File: src/rtl/instr_sequencer_if.sv
// Bus between the instruction sequencer, its synchronous program ROM and the control unit.
// The sequencer drives the master side; ROM and control unit sit on the slave side.
interface instr_sequencer_if #(
    parameter int ADDR_W = 11
);
    logic [ADDR_W-1:0] rom_addr;
    logic              rom_rd;
    logic [ADDR_W+4:0] rom_data;
    logic [4:0]        opcode;
    logic [ADDR_W-1:0] operand;
    logic              instr_valid;
    logic              pc_hold;

    modport master (
        output rom_addr, rom_rd, opcode, operand, instr_valid,
        input  rom_data, pc_hold
    );

    modport slave (
        input  rom_addr, rom_rd, opcode, operand, instr_valid,
        output rom_data, pc_hold
    );
endinterface

File: src/rtl/instr_sequencer.sv
// Instruction fetch/sequencing engine: owns the PC, fetches from a synchronous ROM,
// issues opcode/operand to the control unit and picks the next PC from its jump request.
module instr_sequencer #(
    parameter int              ADDR_W      = 11,
    parameter int              EXEC_CYCLES = 2,
    parameter logic [4:0]      HALT_OP     = 5'b10111,
    parameter logic [ADDR_W-1:0] RESET_PC  = '0
) (
    input  logic              clk,
    input  logic              rst_n,
    input  logic              run,
    instr_sequencer_if.master bus,
    output logic [ADDR_W-1:0] pc,
    output logic              halted
);
    localparam int CNT_W = (EXEC_CYCLES > 1) ? $clog2(EXEC_CYCLES) : 1;

    typedef enum logic [2:0] {
        S_IDLE,
        S_FETCH,
        S_WAIT,
        S_ISSUE,
        S_EXEC,
        S_HALTED
    } state_e;

    state_e            state_q;
    logic [ADDR_W-1:0] pc_q;
    logic [ADDR_W-1:0] pc_d;
    logic [4:0]        opcode_q;
    logic [ADDR_W-1:0] operand_q;
    logic              rom_rd_q;
    logic              instr_valid_q;
    logic              halted_q;
    logic              jump_q;
    logic [CNT_W-1:0]  cnt_q;

    // A pc_hold seen in the final EXEC cycle still counts, so it bypasses the latch here.
    assign pc_d = (jump_q || bus.pc_hold) ? operand_q : pc_q + 1'b1;

    always_ff @(posedge clk or negedge rst_n) begin
        if (!rst_n) begin
            state_q       <= S_IDLE;
            pc_q          <= RESET_PC;
            opcode_q      <= '0;
            operand_q     <= '0;
            rom_rd_q      <= 1'b0;
            instr_valid_q <= 1'b0;
            halted_q      <= 1'b0;
            jump_q        <= 1'b0;
            cnt_q         <= '0;
        end else begin
            // NOTE: non-blocking assignments throughout, so every branch reads the pre-edge
            // state; the strobe defaults below make rom_rd/instr_valid single-cycle pulses.
            rom_rd_q      <= 1'b0;
            instr_valid_q <= 1'b0;
            unique case (state_q)
                S_IDLE: begin
                    if (run) begin
                        state_q  <= S_FETCH;
                        rom_rd_q <= 1'b1;
                    end
                end
                S_FETCH: state_q <= S_WAIT;
                S_WAIT: begin
                    if (bus.rom_data[ADDR_W+4 -: 5] == HALT_OP) begin
                        state_q  <= S_HALTED;
                        halted_q <= 1'b1;
                    end else begin
                        opcode_q      <= bus.rom_data[ADDR_W+4 -: 5];
                        operand_q     <= bus.rom_data[ADDR_W-1:0];
                        instr_valid_q <= 1'b1;
                        state_q       <= S_ISSUE;
                    end
                end
                S_ISSUE: begin
                    jump_q  <= bus.pc_hold;
                    cnt_q   <= CNT_W'(EXEC_CYCLES - 1);
                    state_q <= S_EXEC;
                end
                S_EXEC: begin
                    jump_q <= jump_q | bus.pc_hold;
                    if (cnt_q == '0) begin
                        pc_q <= pc_d;
                        if (run) begin
                            state_q  <= S_FETCH;
                            rom_rd_q <= 1'b1;
                        end else begin
                            state_q <= S_IDLE;
                        end
                    end else begin
                        cnt_q <= cnt_q - 1'b1;
                    end
                end
                S_HALTED: state_q <= S_HALTED;
                default:  state_q <= S_IDLE;
            endcase
        end
    end

    assign bus.rom_addr    = pc_q;
    assign bus.rom_rd      = rom_rd_q;
    assign bus.opcode      = opcode_q;
    assign bus.operand     = operand_q;
    assign bus.instr_valid = instr_valid_q;
    assign pc              = pc_q;
    assign halted          = halted_q;
endmodule

File: src/flat_wrapper.sv
// flat-port wrapper written by rule: the top's interface ports become plain ports
module instr_sequencer_flat 
#(
    parameter int              ADDR_W      = 11,
    parameter int              EXEC_CYCLES = 2,
    parameter logic [4:0]      HALT_OP     = 5'b10111,
    parameter logic [ADDR_W-1:0] RESET_PC  = '0
)
  (clk, rst_n, run, pc, halted, bus_rom_addr, bus_rom_rd, bus_opcode, bus_operand, bus_instr_valid, bus_rom_data, bus_pc_hold);
  instr_sequencer_if #(.ADDR_W(ADDR_W)) bus_i ();
  input  logic clk;
  input  logic rst_n;
  input  logic run;
  output logic [ADDR_W-1:0] pc;
  output logic halted;
  output wire logic [$bits(bus_i.rom_addr)-1:0] bus_rom_addr;
  output wire logic [$bits(bus_i.rom_rd)-1:0] bus_rom_rd;
  output wire logic [$bits(bus_i.opcode)-1:0] bus_opcode;
  output wire logic [$bits(bus_i.operand)-1:0] bus_operand;
  output wire logic [$bits(bus_i.instr_valid)-1:0] bus_instr_valid;
  input wire logic [$bits(bus_i.rom_data)-1:0] bus_rom_data;
  input wire logic [$bits(bus_i.pc_hold)-1:0] bus_pc_hold;
  assign bus_rom_addr = bus_i.rom_addr;
  assign bus_rom_rd = bus_i.rom_rd;
  assign bus_opcode = bus_i.opcode;
  assign bus_operand = bus_i.operand;
  assign bus_instr_valid = bus_i.instr_valid;
  assign bus_i.rom_data = bus_rom_data;
  assign bus_i.pc_hold = bus_pc_hold;
  instr_sequencer #(.ADDR_W(ADDR_W), .EXEC_CYCLES(EXEC_CYCLES), .HALT_OP(HALT_OP), .RESET_PC(RESET_PC)) u_core (.clk(clk), .rst_n(rst_n), .run(run), .bus(bus_i), .pc(pc), .halted(halted));
endmodule
File: config.mk
export PLATFORM = ihp-sg13g2
export DESIGN_NAME = instr_sequencer_flat
export DESIGN_NICKNAME = d
export VERILOG_FILES = /design/src/rtl/instr_sequencer_if.sv /design/src/rtl/instr_sequencer.sv /design/src/flat_wrapper.sv
export SDC_FILE = /design/constraint.sdc
export NUM_CORES = 1
export LEC_CHECK = 0
export BUFFER_PORTS_ARGS = -buffer_cell sg13g2_buf_4
export CAP_MARGIN = 40
export CORE_MARGIN = 22
export CORE_UTILIZATION = 30
export DETAILED_ROUTE_END_ITERATION = 10
export SLEW_MARGIN = 25
export SYNTH_ARGS = -nofsm -noshare
export SYNTH_HDL_FRONTEND = slang
export SYNTH_SLANG_ARGS = --single-unit
File: constraint.sdc
create_clock -name clk -period 2 [get_ports clk]
set_input_delay 0.6 -clock clk [delete_from_list [all_inputs] [get_ports clk]]
set_output_delay 0.6 -clock clk [all_outputs]
set_load 0.005 [all_outputs]
File: ihp-sg13g2_excerpts/config.mk
# From ihp-sg13g2/config.mk (excerpt)
# A value set with ?= is a default, which the design's own settings replace.
export DONT_USE_CELLS += \
sg13g2_lgcp_1 \
sg13g2_sighold \
sg13g2_slgcp_1 \
sg13g2_dfrbp_2
export MIN_ROUTING_LAYER    ?= Metal2
export MAX_ROUTING_LAYER    ?= Metal5
File: ihp-sg13g2_excerpts/tech.lef
# From ihp-sg13g2/lef/sg13g2_tech.lef (excerpt)
LAYER Metal2
  TYPE ROUTING ;
  DIRECTION VERTICAL ;
  PITCH 0.48 ;
  WIDTH 0.20 ;
END Metal2
LAYER Metal3
  TYPE ROUTING ;
  DIRECTION HORIZONTAL ;
  PITCH 0.42 ;
  WIDTH 0.20 ;
END Metal3
LAYER Metal4
  TYPE ROUTING ;
  DIRECTION VERTICAL ;
  PITCH 0.48 ;
  WIDTH 0.20 ;
END Metal4
LAYER Metal5
  TYPE ROUTING ;
  DIRECTION HORIZONTAL ;
  PITCH 0.42 ;
  WIDTH 0.20 ;
END Metal5
# From ihp-sg13g2/lef/sg13g2_stdcell.lef (excerpt)
SITE CoreSite
  CLASS CORE ;
  SIZE 0.48 BY 3.78 ;
END CoreSite
File: ihp-sg13g2_excerpts/setRC.tcl
# From ihp-sg13g2/setRC.tcl (excerpt)
# kohm/um and pF/um, for estimates until the routed wires are extracted.
set_layer_rc -layer Metal2 -resistance 2.53519E-03 -capacitance 1.69121E-04
set_layer_rc -layer Metal3 -resistance 1.54329E-03 -capacitance 1.82832E-04
set_layer_rc -layer Metal4 -resistance 6.31424E-04 -capacitance 1.66454E-04
set_layer_rc -layer Metal5 -resistance 6.84051E-04 -capacitance 8.57431E-05
set_wire_rc -signal -resistance 2.07259E-03 -capacitance 1.73072E-04
set_wire_rc -clock -resistance 2.48603E-03 -capacitance 1.44812E-04
File: ihp-sg13g2_excerpts/cells.lib
/* Excerpt of the cell library that the flow read, with its values unchanged. Cells: for some kinds
   of gate, the type with the most instances after synthesis of run 1. Some cells of the worst setup
   path after layout of run 1 are included. Delay tables are given for some arcs of that path. The
   other tables are samples, cut to their first index points. Everything else is left out. */
/* ihp-sg13g2/lib/sg13g2_stdcell_typ_1p20V_25C.lib */
library (sg13g2_stdcell_typ_1p20V_25C) {
  delay_model : table_lookup;
  capacitive_load_unit (1,pf);
  leakage_power_unit : "1pW";
  time_unit : "1ns";
  voltage_unit : "1V";
  nom_temperature : 25;
  nom_voltage : 1.2;
  operating_conditions (sg13g2_stdcell_typ_1p20V_25C) {
    process : 1;
    temperature : 25;
    voltage : 1.2;
  }
  power_lut_template (POWER_7x7ds1) {
    variable_1 : input_transition_time;
    variable_2 : total_output_net_capacitance;
  }
  lu_table_template (TIMING_DELAY_7x7ds1) {
    variable_1 : input_net_transition;
    variable_2 : total_output_net_capacitance;
  }
  power_lut_template (passive_POWER_7x1ds1) {
    variable_1 : input_transition_time;
  }
  cell (sg13g2_buf_1) {
    area : 7.2576;
    cell_leakage_power : 110.317;
    pin (X) {
      direction : "output";
      function : "A";
      timing () {
        related_pin : "A";
        timing_sense : positive_unate;
        timing_type : combinational;
        cell_rise (TIMING_DELAY_7x7ds1) {
          index_1 ("0.0186, 0.0966, 0.174, 0.3294, 0.6408, 1.263, 2.5074");
          index_2 ("0.001, 0.0234, 0.039, 0.0648, 0.108, 0.18, 0.3");
          values ( \
            "0.0497009, 0.115315, 0.158891, 0.230819, 0.350969, 0.551218, 0.884669", \
            "0.0829743, 0.149228, 0.192875, 0.26469, 0.385024, 0.585176, 0.91895", \
            "0.103788, 0.170779, 0.214343, 0.286279, 0.406452, 0.606907, 0.940268", \
            "0.132908, 0.202704, 0.246186, 0.317797, 0.437829, 0.63809, 0.971759", \
            "0.172056, 0.249008, 0.292117, 0.363637, 0.483223, 0.683356, 1.01661", \
            "0.224761, 0.315172, 0.358203, 0.429152, 0.5489, 0.747993, 1.08054", \
            "0.295565, 0.406667, 0.45348, 0.525325, 0.64542, 0.845755, 1.1786" \
          );
        }
      }
    }
    pin (A) {
      direction : "input";
      capacitance : 0.00226339;
    }
  }
  cell (sg13g2_dfrbpq_1) {
    area : 48.9888;
    cell_leakage_power : 510.516;
    pin (Q) {
      direction : "output";
      function : "IQ";
    }
    pin (CLK) {
      direction : "input";
      capacitance : 0.00276968;
      internal_power () {
        rise_power (passive_POWER_7x1ds1) {
          index_1 ("0.0186, 0.0966");
          values ( \
            "0.0110468, 0.0106605" \
          );
        }
      }
    }
    pin (D) {
      direction : "input";
      capacitance : 0.00141962;
    }
    pin (RESET_B) {
      direction : "input";
      capacitance : 0.00508666;
    }
    ff (IQ,IQN) {
      clear : "RESET_B'";
      clocked_on : "CLK";
      next_state : "D";
    }
  }
  cell (sg13g2_inv_1) {
    area : 5.4432;
    cell_leakage_power : 63.0032;
    pin (Y) {
      direction : "output";
      function : "!(A)";
    }
    pin (A) {
      direction : "input";
      capacitance : 0.00286745;
    }
  }
  cell (sg13g2_mux2_1) {
    area : 18.144;
    cell_leakage_power : 246.339;
    pin (X) {
      direction : "output";
      function : "(!S*A0)+(S*A1)";
      internal_power () {
        related_pin : "S";
        rise_power (POWER_7x7ds1) {
          index_1 ("0.0186, 0.0966, 0.174");
          index_2 ("0.001, 0.0234");
          values ( \
            "0.00907677, 0.00945737", \
            "0.00898543, 0.00934673", \
            "0.00895423, 0.00924473" \
          );
        }
      }
    }
    pin (A0) {
      direction : "input";
      capacitance : 0.00278055;
    }
    pin (A1) {
      direction : "input";
      capacitance : 0.00288461;
    }
    pin (S) {
      direction : "input";
      capacitance : 0.00505031;
    }
  }
  cell (sg13g2_nand2_2) {
    area : 10.8864;
    pin (Y) {
      direction : "output";
      function : "!(A*B)";
      timing () {
        related_pin : "B";
        timing_sense : negative_unate;
        timing_type : combinational;
        cell_rise (TIMING_DELAY_7x7ds1) {
          index_1 ("0.0186, 0.0966, 0.174, 0.3294, 0.6408, 1.263, 2.5074");
          index_2 ("0.001, 0.0468, 0.078, 0.1296, 0.216, 0.36, 0.6");
          values ( \
            "0.0246127, 0.0903247, 0.133784, 0.205462, 0.325464, 0.525477, 0.858124", \
            "0.0487727, 0.133504, 0.17829, 0.250165, 0.370137, 0.570481, 0.902809", \
            "0.0611994, 0.168046, 0.21761, 0.292105, 0.412426, 0.612261, 0.945095", \
            "0.0776601, 0.22231, 0.28416, 0.370306, 0.49817, 0.700453, 1.03333", \
            "0.0970966, 0.301209, 0.384331, 0.496352, 0.649772, 0.871069, 1.21215", \
            "0.117837, 0.402762, 0.52099, 0.672913, 0.87744, 1.15228, 1.53852", \
            "0.135257, 0.528177, 0.697817, 0.918504, 1.20165, 1.57283, 2.06489" \
          );
        }
      }
    }
    pin (A) {
      direction : "input";
      capacitance : 0.00559162;
    }
    pin (B) {
      direction : "input";
      capacitance : 0.00571313;
    }
  }
  cell (sg13g2_o21ai_1) {
    area : 9.072;
    cell_leakage_power : 126.64;
    pin (Y) {
      direction : "output";
      function : "!((A1+A2)*B1)";
    }
    pin (A1) {
      direction : "input";
      capacitance : 0.00337155;
    }
    pin (A2) {
      direction : "input";
      capacitance : 0.0033406;
    }
    pin (B1) {
      direction : "input";
      capacitance : 0.00320963;
    }
  }
}
==> Cells and area after synthesis of run 1, for the excerpt's cell types <==
{ "synth_cells_by_type": {"columns": ["cell", "n", "area_um2"], "rows": [
  ["dfrbpq_1", 35, 1714.6],
  ["o21ai_1", 25, 226.8],
  ["mux2_1", 14, 254.0],
  ["inv_1", 14, 76.2],
  ["buf_1", 12, 87.1],
  ["nand2_2", 1, 10.9],
  ["other types (24)", 81, 905.1],
  ["total", 182, 3274.7]
]} }

==> Cell delays on the worst setup path of the routed design of run 1 <==
Loads are pin plus wire capacitance. Wire resistance can move a delay away from a plain table lookup.
{ "layout_path_start": {"path_kind": "input to register", "port_arrival_ns": 0.6000} }
{ "layout_path_arcs": {"columns": ["cell", "pins", "edges", "wire_delay_in_ns", "in_slew_ns", "output_load_pF", "cell_delay_ns"], "rows": [
  ["buf_4", "A to X", "rise to rise", 0.0000, 0.0001, 0.0068, 0.0657],
  ["nor2b_1", "B_N to Y", "rise to rise", 0.0001, 0.0238, 0.0082, 0.1162],
  ["nand4_1", "D to Y", "rise to fall", 0.0001, 0.0830, 0.0106, 0.1820],
  ["nand2_2", "B to Y", "fall to rise", 0.0001, 0.1480, 0.0447, 0.1514],
  ["buf_1", "A to X", "rise to rise", 0.0005, 0.1271, 0.0367, 0.1946],
  ["mux2_1", "S to X", "rise to fall", 0.0006, 0.1554, 0.0024, 0.1924]
]} }
{ "layout_path_end": {"arrival_ns": 1.5037, "required_time_ns": 2.1089, "slack_ns": 0.6052} }

==> impl_summary.md, run 1 <==
Outcome
The run finished with clean final reports.

Critical path
Data arrives at the worst endpoint at about 1.5 ns. The type of destination of the critical path is a register. The worst reg2reg path depth is 6. The slack of the worst reg-to-reg path is between 0.7 and 0.8 ns.

STA classifies the critical path startpoint as an input pin. By startpoint and endpoint, the worst setup path is classified as in2reg. The cell at the slowest stage of the critical path is buf_1. The origin of the critical flop-to-flop path is u_core.state_q[1]$_DFFE_PN0P_. The maximum fanout encountered on the critical timing path is 8. Walking the worst path, the cells encountered are buf_4 -> nor2b_1 -> nand4_1 -> nand2_2 -> buf_1 -> mux2_1.

The capturing point of the worst reg2reg path is u_core.bus.operand[2]$_DFFE_PN0P_. The worst path required time is about 2.1 ns. The highest cell delay on the worst timing path is around 0.19 ns.

Synthesis
The count of distinct cell types in the synthesized netlist is 30. After synthesis, the largest family of logic cells by area is simple AND/OR/NAND/NOR gates. The net count after synthesis is about 200. The simple-gate area share of the yosys netlist is 0.152.

The synthesized design contains 35 register bits. For this run, the register share of the synthesized area comes to 0.524. The count of synthesis-stage warnings from yosys is 1.

Synthesis produced about 180 cells. The fraction of the mapped netlist area in compound gates is 0.136. The xor-xnor portion of the synthesized cell area is 0. The post-synthesis instance area is 0.00327 mm². The average footprint of a synthesized cell is about 18 µm². After synthesis, the share of cell area in mux cells is 0.0776.

Clocking
The level count of the clock H-tree is 3. The cell sitting at the root of the clock tree is a buf_4. Post-CTS repair changed the size of 0 cells.

The CTS tree is built. Buffers inserted to repair hold after CTS numbered 0. The maximum count of clock buffers along a single path is 2. The number of clock sinks is 35. TritonCTS created 9 clock buffers. The clock latency at the later pin of the worst-skew pair is between 0.2 and 0.25 ns.

In this run the post-CTS setup repair buffer count came out at 0. Clock-pin slew was measured on the worst setup and hold paths at 0.04 ns.

STA
The hold violation count in the final report was 0. Dividing the final minimum period by the clock period gives 0.697. Timing would allow up to ~720 MHz. Between clock sinks in the finished design, the worst skew comes to between 0.002 and 0.003 ns. The number of setup violations in the final report is 0. The max-fanout violation count is 0.

The measured slew at the worst slew-check pin is around 0.36 ns. The final-report max-slew violation count is 0. Summed over all failing endpoints, the final setup total negative slack is 0 ns. The smallest clock period supported by the final layout is computed as ~1.4 ns. The worst slew margin relative to its limit is 0.855. Setup repair after global routing left no endpoint under its margin.

GRT
The global-route wire length before repair is roughly 11,000 µm. Entering global routing, the biggest net connects 9 pins. The number of antenna violations at the first check in global routing was 0. The number of global-route vias before repair is between 1,500 and 2,000. Across every metal layer, demand over resource in global routing totals 0.0450.

For this run the aggregate overflow at the end of global routing stands at 0.

Placement
The total placed cells including tap cells is approximately 240. The port buffer count is 60. Detailed placement finished with a half-perimeter wire length of ~5600 µm.

The weighted congestion reported at the end of routability-driven placement is 0.528.

Finish
Measured on the finished design, the core utilization comes to 0.391. The layout overhead on the synthesized area is 26.8%. The net count of the finished layout is about 270.

The non-filler instance count after layout is around 250. Leaving out fill and tap cells, the most frequent cell in the layout is buf_4. The repair_antennas step left the layout with diodes totalling 0. The count of filler cells inserted in the layout is between 600 and 700. In the layout the commonest cells are buf_4, dfrbpq_1, o21ai_1. The fraction of layout instances using a drive strength above 1 is 0.291.

Routing
The total routed wirelength is ~6800 µm. The remaining number of nets flagged by the antenna check after routing is 0. The pre-antenna-repair detailed-routing pass consisted of 4 iterations. The overall via count from detail_route is between 1,000 and 1,500. In this run, the number of DRC markers left after iteration 0 of detailed routing was 58. Dividing the detail-routed via count by the number of cells gives 5.64. The detail-routed net length per standard cell is around 27 µm. The final routed DRC violation total is 0.

Flow run
Across the run, the number of max-cap violations was 0.

Floorplanning
The die height is around 150 µm. The total core area is between 0.01 and 0.015 mm². The I/O pin count is between 60 and 70. The die covers 0.0220 mm². Row generation in the floorplan step produced 27 rows. For this configuration, the core starts out at a cell density of 0.308. The width of the die is around 150 µm. The flow inserted 0 tap cells.

Hold path
For hold timing, the worst endpoint is u_core.halted$_DFFE_PN0P_. The tightest min-delay check is of the reg2reg type. The worst hold path cell count is 1.

The worst min-delay path startpoint is u_core.halted$_DFFE_PN0P_.

Power
The reported leakage power is ~430 nW. Power spread over the standard cell area amounts to 702 mW/mm². VDD sags by at most ~5400 µV.
-- cells by family after synthesis --
| group | count (synthesis) |
|---|---|
| simple gates | 51 |
| compound gates | 46 |
| buf+inv | 36 |
| flops | 35 |
| mux | 14 |
-- per-layer routing --
layer / GRT usage / vias to the layer above / wire length, µm
Metal2: 0.110 / 611 / 3710
Metal1: - / 791 / -
Metal4: 0 / 0 / 20
Metal5: 0 / - / 0
Metal3: 0.0741 / 14 / 3080
-- power by group --
group	internal (mW)	switching (mW)	total, mW
registers	1.39	0.209	1.60
logic	0.610	0.373	0.983
clock network	0.172	0.161	0.334
total	2.17	0.744	2.91
-- final cells by class --
class                      count  area (µm²)  area share
inverter                      15        94.3      0.0227
multi-input combinational    111        1200       0.288
sequential                    35        1710       0.413
clock inverter                 5        27.2     0.00656
clock buffer                   9         131      0.0315
timing repair buffer          76         987       0.238
-- synth_stat cells --
library cell / n / area [µm²]
a21o_1: 3 / 38.1
a21oi_1: 10 / 90.7
a221oi_1: 1 / 14.5
a22oi_1: 7 / 75.9
and2_1: 1 / 9.07
and3_1: 2 / 25.4
and4_1: 3 / 43.5
buf_1: 12 / 87.1
buf_16: 1 / 45.4
buf_2: 3 / 27.2
buf_4: 1 / 14.5
buf_8: 4 / 94.3
dfrbpq_1: 35 / 1710
inv_1: 14 / 76.2
inv_8: 1 / 18.1
mux2_1: 14 / 254
nand2_1: 7 / 50.8
nand2_2: 1 / 10.9
nand2b_1: 5 / 45.4
nand3_1: 6 / 54.4
nand3b_1: 1 / 12.7
nand4_1: 2 / 21.8
nor2_1: 7 / 50.8
nor2b_1: 2 / 18.1
nor3_1: 7 / 63.5
nor3_2: 1 / 16.3
nor4_1: 4 / 43.5
nor4_2: 1 / 21.8
o21ai_1: 25 / 227
or2_1: 1 / 9.07
-- how the worst max path moves through the flow --
| stage | end | slack, ns | start | cells after the start |
|---|---|---|---|---|
| 2_1_floorplan | u_core.bus.operand[4]$_DFFE_PN0P_ | 0.64 | bus_rom_data[12] | 6 |
| 3_3_place_gp | u_core.bus.operand[3]$_DFFE_PN0P_ | 0.39 | bus_rom_data[12] | 6 |
| 3_5_place_dp | u_core.bus.operand[2]$_DFFE_PN0P_ | 0.37 | bus_rom_data[12] | 6 |
| 4_1_cts | u_core.bus.operand[2]$_DFFE_PN0P_ | 0.61 | bus_rom_data[12] | 6 |
| 5_1_grt | u_core.bus.operand[0]$_DFFE_PN0P_ | 0.54 | bus_rom_data[12] | 6 |
| 6_report | u_core.bus.operand[2]$_DFFE_PN0P_ | 0.61 | bus_rom_data[12] | 6 |
-- stage by stage --
step / hold slack [ns] / total power, mW / cell area, µm² / setup slack [ns]
finish: 0.287 / 2.91 / 4150 / 0.605
global route: 0.298 / 3.10 / 4150 / 0.538
detailed placement: 0.278 / 2.63 / 3990 / 0.373
floorplan: 0.271 / 2.11 / 3270 / 0.642
global placement: 0.279 / 2.61 / 3990 / 0.390
CTS: 0.291 / 2.96 / 4150 / 0.612
-- state kept, by name, indices dropped and copies added (netlist names), 3 cells and up --
register,count
u_core.bus.opcode,5
u_core.state_q,3
u_core.bus.rom_addr,11
u_core.bus.operand,11
-- critical path, delay by kind of cell --
kind | cells | cell delay, ns
mux | 1 | 0.19
simple gates | 3 | 0.45
buf+inv | 2 | 0.26
No activity file was read; power rests on OpenSTA's default activity.
==> run 2: changes to the inputs <==
clock period = 1.4 ns   (was 2 ns; I/O delays follow)
==> run 2 against run 1 <==
  * Combinational power increased by 48%
  * Sequential cell count unchanged
  * Critical path depth fell by 1
  * Critical endpoint is now u_core.bus.rom_addr[6]$_DFFE_PN0P_
  * Largest cell class unchanged
  * Highest routed layer unchanged
==> impl_summary.md, run 2 (synthesis gave the netlist of run 1 again) <==
STA
The hold violation count in the final report is 0 (unchanged). The max-fanout violation count is 0 (unchanged). Setup repair after global routing left no endpoint under its margin. The final clock skew is 0.00339 ns (+0.000409 ns). Timing would allow up to ~860 MHz. The clock period minus final worst setup slack is approximately 1.2 ns. The number of setup violations in the final report is 0 (unchanged).

The final cycle utilization of the critical path is 0.832. The worst-case setup margin in the final layout is 0.236 ns (-0.370 ns). The measured slew at the worst slew-check pin was 0.363 ns (-0.000998 ns). The final-report max-slew violation count is 0 (unchanged). The final-layout setup total negative slack came to 0 ns (unchanged). The worst slew margin relative to its limit was 0.855 (about the same).

Routing
The remaining number of nets flagged by the antenna check after routing is 0 (unchanged). The total routed wirelength is 7020 µm (+3.1%). The overall via count from detail_route was 1,445 (+2.0%). The detail-routed net length per standard cell is 27.3 µm (+0.72%). The ratio of routed vias to standard cells came to 5.62 (-0.33%).

The count of TritonRoute iterations in the first routing pass is 4 (unchanged). The final routed DRC violation total is 0 (unchanged). The initial DRC count is 75 (+29%).

Clocking
The number of setup buffers added after CTS is 0 (unchanged). The post-CTS resize count is 0 (unchanged). The number of clock sinks is 35 (unchanged).

The number of buffers inserted by hold repair at cts is 0 (unchanged). The CTS tree is built. The cell at the root of the clock tree is buf_4. The clock latency at the later pin of the worst-skew pair came to 0.23 ns (about the same). The number of buffers inserted during clock tree synthesis was 9 (unchanged). The level count of the clock H-tree came to 3 (unchanged). The maximum count of clock buffers along a single path is 2 (unchanged). The clock-pin slew reported for the worst setup and hold paths after clock tree synthesis is 0.04 ns (about the same).

GRT
The largest net degree at the start of global routing is 9 (unchanged). The global-route wire length before repair was 10,600 µm (-0.34%). The final global-route overflow total is 0 (unchanged). The number of antenna violations at the first check in global routing came to 0 (unchanged). The overall track demand over capacity in global routing came to 0.0454 (+0.000413).

The number of global-route vias before repair is 1,519 (-0.13%).

Hold path
The worst min-delay path startpoint is u_core.halted$_DFFE_PN0P_. The worst hold path cell count is 1 (unchanged). The path class of the tightest hold or removal check is reg2reg. The worst hold path terminates at u_core.halted$_DFFE_PN0P_.

Finish
The fraction of layout instances using a drive strength above 1 is 0.304 (+0.0127). The number of nets in the finished design is 274 (+2.2%). The number of antenna repair diodes is 0 (unchanged). In the layout the commonest cells are buf_4, dfrbpq_1, o21ai_1.

Leaving out fill and tap cells, the most frequent cell in the layout is buf_4. The non-filler instance count after layout was 257 (+2.4%). Compared with the post-synthesis result, the final layout area differs by 28.8%. The final design area excluding fillers was 0.00422 mm² (+1.6%). The post-layout utilization of the core is 0.397 (+0.00631).

Power
The worst supply voltage drop on vdd is 5910 µV (+8.7%). The power per unit of standard cell area is 997 mW/mm² (+42%). The switching share of power was 0.257 (+0.00152). The internal portion of total power is 3.13 mW (+44%). The part of the power in combinational logic is 0.344 (+0.007).

The part of the power in the clock network is 0.114 (about the same). The fraction of power consumed by sequential logic is 0.542 (-0.006). The net switching power is 1.08 mW (+45%). The reported leakage power is 425 nW (-0.50%).

Floorplanning
The number of well taps is 0 (unchanged). The total die area is 0.0220 mm² (unchanged). The total core area is 0.0106 mm² (unchanged). The I/O pin count is 61 (unchanged).

The starting density of the core came to 0.308 (unchanged). The number of cell rows is 27 (unchanged). The width of the die is 148 µm (unchanged).

The die height was 148 µm (unchanged).

Outcome
The run finished with clean final reports.

Critical path
The highest cell delay on the worst timing path is 0.33 ns (+0.14 ns). The startpoint identified for the worst register-to-register timing path is u_core.state_q[2]$_DFFE_PN0P_. In this run the critical register-to-register path is captured at u_core.bus.rom_addr[6]$_DFFE_PN0P_. The worst path required time is 1.50 ns (-0.61 ns). By startpoint and endpoint, the worst setup path is classified as reg2reg. The slack of the worst reg-to-reg path is 0.24 ns (-0.50 ns). The largest individual stage delay along the critical path comes from the cell nor4_2. The maximum fanout encountered on the critical timing path is 8 (unchanged). The worst setup path is captured at a register. The worst reg2reg path depth is 5 (-1).

The worst endpoint data arrival time is 1.26 ns (-0.24 ns). Walking the worst path, the cells encountered are inv_8 -> nor4_2 -> buf_1 -> nand2_1 -> a22oi_1. The worst setup path is launched from a register.

The most critical setup path has its startpoint at u_core.state_q[2]$_DFFE_PN0P_.

Placement
The weighted congestion reported at the end of routability-driven placement is 0.523 (-0.89%). The minimum setup slack after placement was 0.103 ns (-0.270 ns). The port buffer count was 60 (unchanged). The detailed placement HPWL was 5750 µm (+2.2%). The placed cell area was 0.00406 mm² (+1.7%). The total placed cells including tap cells is 243 (+2.5%).

Flow run
The count of max-cap constraint violations came to 0 (unchanged).
-- run 2: area by class of cell --
class	count	area, µm²
fill	679	6410
multi-input combinational	111	1200
sequential	35	1710
clock buffer	9	131
inverter	15	94.3
timing repair buffer	82	1050
clock inverter	5	27.2
-- run 2: layer usage --
metal   global-route usage  share of wire  wire length [µm]
Metal5                   0              0                 0
Metal3              0.0710           0.44              3100
Metal4                   0          0.019               131
Metal2               0.116           0.54              3790
-- run 2: how the worst max path moves through the flow --
stage                                                     to  slack, ns
after floorplan            u_core.bus.operand[4]$_DFFE_PN0P_       0.22
after global placement     u_core.bus.operand[3]$_DFFE_PN0P_       0.13
after detailed placement   u_core.bus.operand[6]$_DFFE_PN0P_       0.10
after CTS                 u_core.bus.rom_addr[6]$_DFFE_PN0P_       0.22
after global routing      u_core.bus.rom_addr[2]$_DFFE_PN0P_       0.15
final                     u_core.bus.rom_addr[6]$_DFFE_PN0P_       0.24
-- run 2: power groups by stage --
stage	Clock, mW	Combinational (mW)	Sequential, mW
after floorplan	0	0.797	2.21
after global placement	0	1.46	2.30
after detailed placement	0	1.48	2.30
after CTS	0.497	1.49	2.30
after global routing	0.530	1.60	2.34
final	0.481	1.45	2.28
-- run 2: critical path, delay by kind of cell (launching register included) --
kind	cells	cell delay, ns
compound gates	1	0.09
flops	1	0.24
simple gates	2	0.41
buf+inv	2	0.29
-- run 2: per-stage QoR --
stage / power [mW] / hold WS [ns]
final: 4.21 / 0.291
after global routing: 4.47 / 0.301
after CTS: 4.28 / 0.293
after detailed placement: 3.79 / 0.281
after global placement: 3.76 / 0.280
after floorplan: 3.01 / 0.271
==> run 3: changes to the inputs <==
clock period = 1 ns   (was 1.4 ns; I/O delays follow)
==> run 3 against run 2 <==
  * Sequential power is 38% higher
  * Utilization grew 3.0 points
  * Non-clock buffer count up 28
  * Die area stayed put
  * Critical path depth rose by 1
  * Sequential cell count is the same
  * Combinational power increased by 59%
  * Worst setup slack lost 0.19 ns
  * Design area up 7.5%
  * Count of clock-buffer cells in the layout stayed put
  * Global-route usage increased by 0.24 points
  * Sequential share of layout area decreased by 2.7 points
  * Highest routed layer unchanged
==> impl_summary.md, run 3 (synthesis gave the netlist of run 1 again) <==
Power
The fraction of power consumed by sequential logic was 0.513 (-0.029). The reported leakage power is 412 nW (-3.1%). The total power is 6.13 mW (+46%).

The net switching power is 1.59 mW (+47%). The part of the power in the clock network is 0.110 (-0.004). The power per unit of standard cell area came to 1350 mW/mm² (+36%). The worst supply voltage drop on vdd is 18,500 µV (+210%).

The internal portion of total power is 4.54 mW (+45%). The switching share of power came to 0.259 (+0.00250). The part of the power in combinational logic is 0.377 (+0.033).

Routing
The ratio of routed vias to standard cells is 5.52 (-1.8%). The remaining number of nets flagged by the antenna check after routing is 0 (unchanged). The Metal4 wirelength from detailed routing is 39 µm (-70%). The initial DRC count is 57 (-24%). The detail-routed net length per standard cell is 25.9 µm (-5.2%). The total routed wire length on the Metal2 layer is 3890 µm (+2.6%). The final routed DRC violation total is 0 (unchanged). The total routed wirelength is 7380 µm (+5.1%). The count of TritonRoute iterations in the first routing pass is 4 (unchanged). The overall via count from detail_route is 1,574 (+8.9%). The total length of routed Metal3 wires was 3450 µm (+11%).

Clocking
The number of buffers inserted by hold repair at cts came to 0 (unchanged). Clock tree synthesis selected as its root buffer the cell buf_4. The level count of the clock H-tree is 3 (unchanged).

TritonCTS built the clock tree. The clock-pin slew reported for the worst setup and hold paths after clock tree synthesis is 0.04 ns (about the same). The number of buffers inserted during clock tree synthesis was 9 (unchanged). The maximum count of clock buffers along a single path is 2 (unchanged). The number of clock sinks was 35 (unchanged). The clock latency at the later pin of the worst-skew pair is 0.22 ns (about the same).

STA
The number of setup violations in the final report is 0 (unchanged). The final-report max-slew violation count came to 0 (unchanged). The final cycle utilization of the critical path is 0.958 (+0.127). Setup repair after global routing could not meet its margin everywhere. The hold violation count in the final report is 0 (unchanged). The worst slew margin relative to its limit is 0.928 (+0.0732).

The final clock skew is 0.00522 ns (+0.00183 ns). The max-fanout violation count is 0 (unchanged). The measured slew at the worst slew-check pin is 0.180 ns (-0.183 ns).

The clock period minus final worst setup slack came to 0.958 ns (-0.206 ns). The achievable frequency came to 1040 MHz (+21%).

Placement
The placed cell area is 0.00427 mm² (+5.1%). The port buffer count is 60 (unchanged). The detailed placement HPWL is 6080 µm (+5.8%).

The weighted congestion reported at the end of routability-driven placement is 0.545 (+4.3%).

Critical path
The maximum fanout encountered on the critical timing path is 5 (-3). The worst endpoint data arrival time is 1.06 ns (-0.20 ns). The signal on the critical path passes through nor2_1 -> nand3b_1 -> buf_1 -> buf_1 -> nor4_1 -> nor4_1. The type of destination of the critical path is a register. The startpoint type of the worst setup path is a register.

The origin of the critical flop-to-flop path is u_core.state_q[0]$_DFFE_PN0P_. The critical path is of the reg2reg type. On the critical path, the stage with the largest delay is an instance of dfrbpq_1. The endpoint identified for the worst register-to-register timing path is u_core.bus.rom_addr[9]$_DFFE_PN0P_. The top cell family by delay on the critical path is simple AND/OR/NAND/NOR gates. The slack of the worst reg-to-reg path was 0.04 ns (-0.19 ns). The worst reg2reg path depth is 6 (+1). The worst path required time is 1.10 ns (-0.40 ns).

The sum of buffers and inverters on the critical path is 2 (unchanged). The highest cell delay on the worst timing path is 0.23 ns (-0.10 ns).

Finish
The area used by multi-input combinational logic is 0.00122 mm² (+1.8%). The number of nets in the finished design is 302 (+10%). Compared with the post-synthesis result, the final layout area differs by 38.4%. The number of antenna repair diodes is 0 (unchanged). The fraction of layout instances using a drive strength above 1 was 0.340 (+0.0368). The final design area excluding fillers came to 0.00453 mm² (+7.5%). Leaving out fill and tap cells, the most frequent cells in the layout are buf_4, buf_1, dfrbpq_1.

The count of filler cells inserted in the layout is 666 (-1.9%). The most common cell after layout, fill and taps aside is buf_4. The area taken by flip-flops and latches is 0.00172 mm² (+0.32%).

GRT
The number of global-route vias before repair is 1,708 (+12%). The final global-route overflow total is 0 (unchanged). The global-route wire length before repair is 11,300 µm (+6.9%). The number of antenna violations at the first check in global routing is 0 (unchanged). The overall track demand over capacity in global routing came to 0.0478 (+0.00239). The largest net degree at the start of global routing is 9 (unchanged).

Floorplanning
The width of the die came to 148 µm (unchanged). The total die area came to 0.0220 mm² (unchanged). The I/O pin count is 61 (unchanged). The die height is 148 µm (unchanged). The total core area is 0.0106 mm² (unchanged). The starting density of the core is 0.308 (unchanged).

The number of well taps is 0 (unchanged). The number of cell rows was 27 (unchanged).

Hold path
The worst hold path cell count is 3 (+2). The worst hold path begins at run. The class of the worst hold path is in2reg. The end of the worst hold path is u_core.bus.rom_rd$_DFF_PN0_.

Flow run
The count of max-cap constraint violations is 0 (unchanged).

Outcome
The flow ran to the end, and the final reports show no timing, DRC or antenna violations.
[run 3: changes by cell type in the layout (fill, tap and decap cells not counted)]
cell      before  now
nor3_1         7    6
dfrbpq_2       0    3
nor4_1         4    3
buf_1         17   32
nor4_2         1    2
buf_2          4    9
buf_8          1    3
nor2b_2        0    1
dfrbpq_1      35   32
nor2b_1        2    1
nor3_2         1    2
buf_4         69   75
[run 3: final cells by class]
type,instances,area share
inverter,15,0.0208
clock inverter,5,0.00600
clock buffer,9,0.0288
sequential,35,0.379
multi-input combinational,111,0.269
timing repair buffer,110,0.296
[run 3: power groups by stage]
stage / clock [mW] / combinational, mW / sequential [mW]
floorplan: 0 / 1.15 / 3.10
global placement: 0 / 2.23 / 3.16
detailed placement: 0 / 2.28 / 3.17
CTS: 0.696 / 2.29 / 3.16
global route: 0.747 / 2.55 / 3.22
finish: 0.675 / 2.31 / 3.14
[run 3: worst max path at each step]
stage,startpoint,end,slack (ns),depth (start not counted)
after floorplan,bus_rom_data[12],u_core.bus.operand[4]$_DFFE_PN0P_,-0.009,6
after global placement,bus_rom_data[12],u_core.bus.operand[0]$_DFFE_PN0P_,-0.08,6
after detailed placement,bus_rom_data[12],u_core.bus.operand[5]$_DFFE_PN0P_,-0.12,6
after CTS,u_core.bus.rom_addr[4]$_DFFE_PN0P_,bus_rom_addr[4],0.007,2
after global routing,u_core.bus.rom_addr[1]$_DFFE_PN0P_,u_core.bus.rom_addr[9]$_DFFE_PN0P_,-0.02,5
final,u_core.state_q[0]$_DFFE_PN0P_,u_core.bus.rom_addr[9]$_DFFE_PN0P_,0.04,6
[run 3: worst register-to-register path, stage delays in order, from the launching register on]
cell	delay (ns)
dfrbpq_1	0.23
nor2_1	0.12
nand3b_1	0.14
buf_1	0.09
buf_1	0.07
nor4_1	0.11
nor4_1	0.08
[run 3: routing by layer]
layer   share of wire  global-route usage  up-vias
Metal1              -                   -      858
Metal2           0.53               0.111      702
Metal3           0.47              0.0834       14
Metal4         0.0053                   0        0
Metal5              0                   0        -
[run 3: timing repair]
item	in CTS	in global routing
setup endpoints to repair	7	18
pin swaps	0	4
setup buffers	0	7
resized for setup	3	10
[run 3: per-stage QoR]
step / setup WS, ns / util / setup TNS, ns / hold slack, ns / cells
after CTS: 0.00677 / 0.417 / 0 / 0.224 / 278
after floorplan: -0.00904 / - / -0.0632 / 0.271 / 182
final: 0.0416 / 0.427 / 0 / 0.232 / 285
after global routing: -0.0172 / 0.427 / -0.0281 / 0.221 / 285
after global placement: -0.0794 / 0.401 / -1.19 / 0.280 / 264
after detailed placement: -0.120 / 0.401 / -1.76 / 0.282 / 264
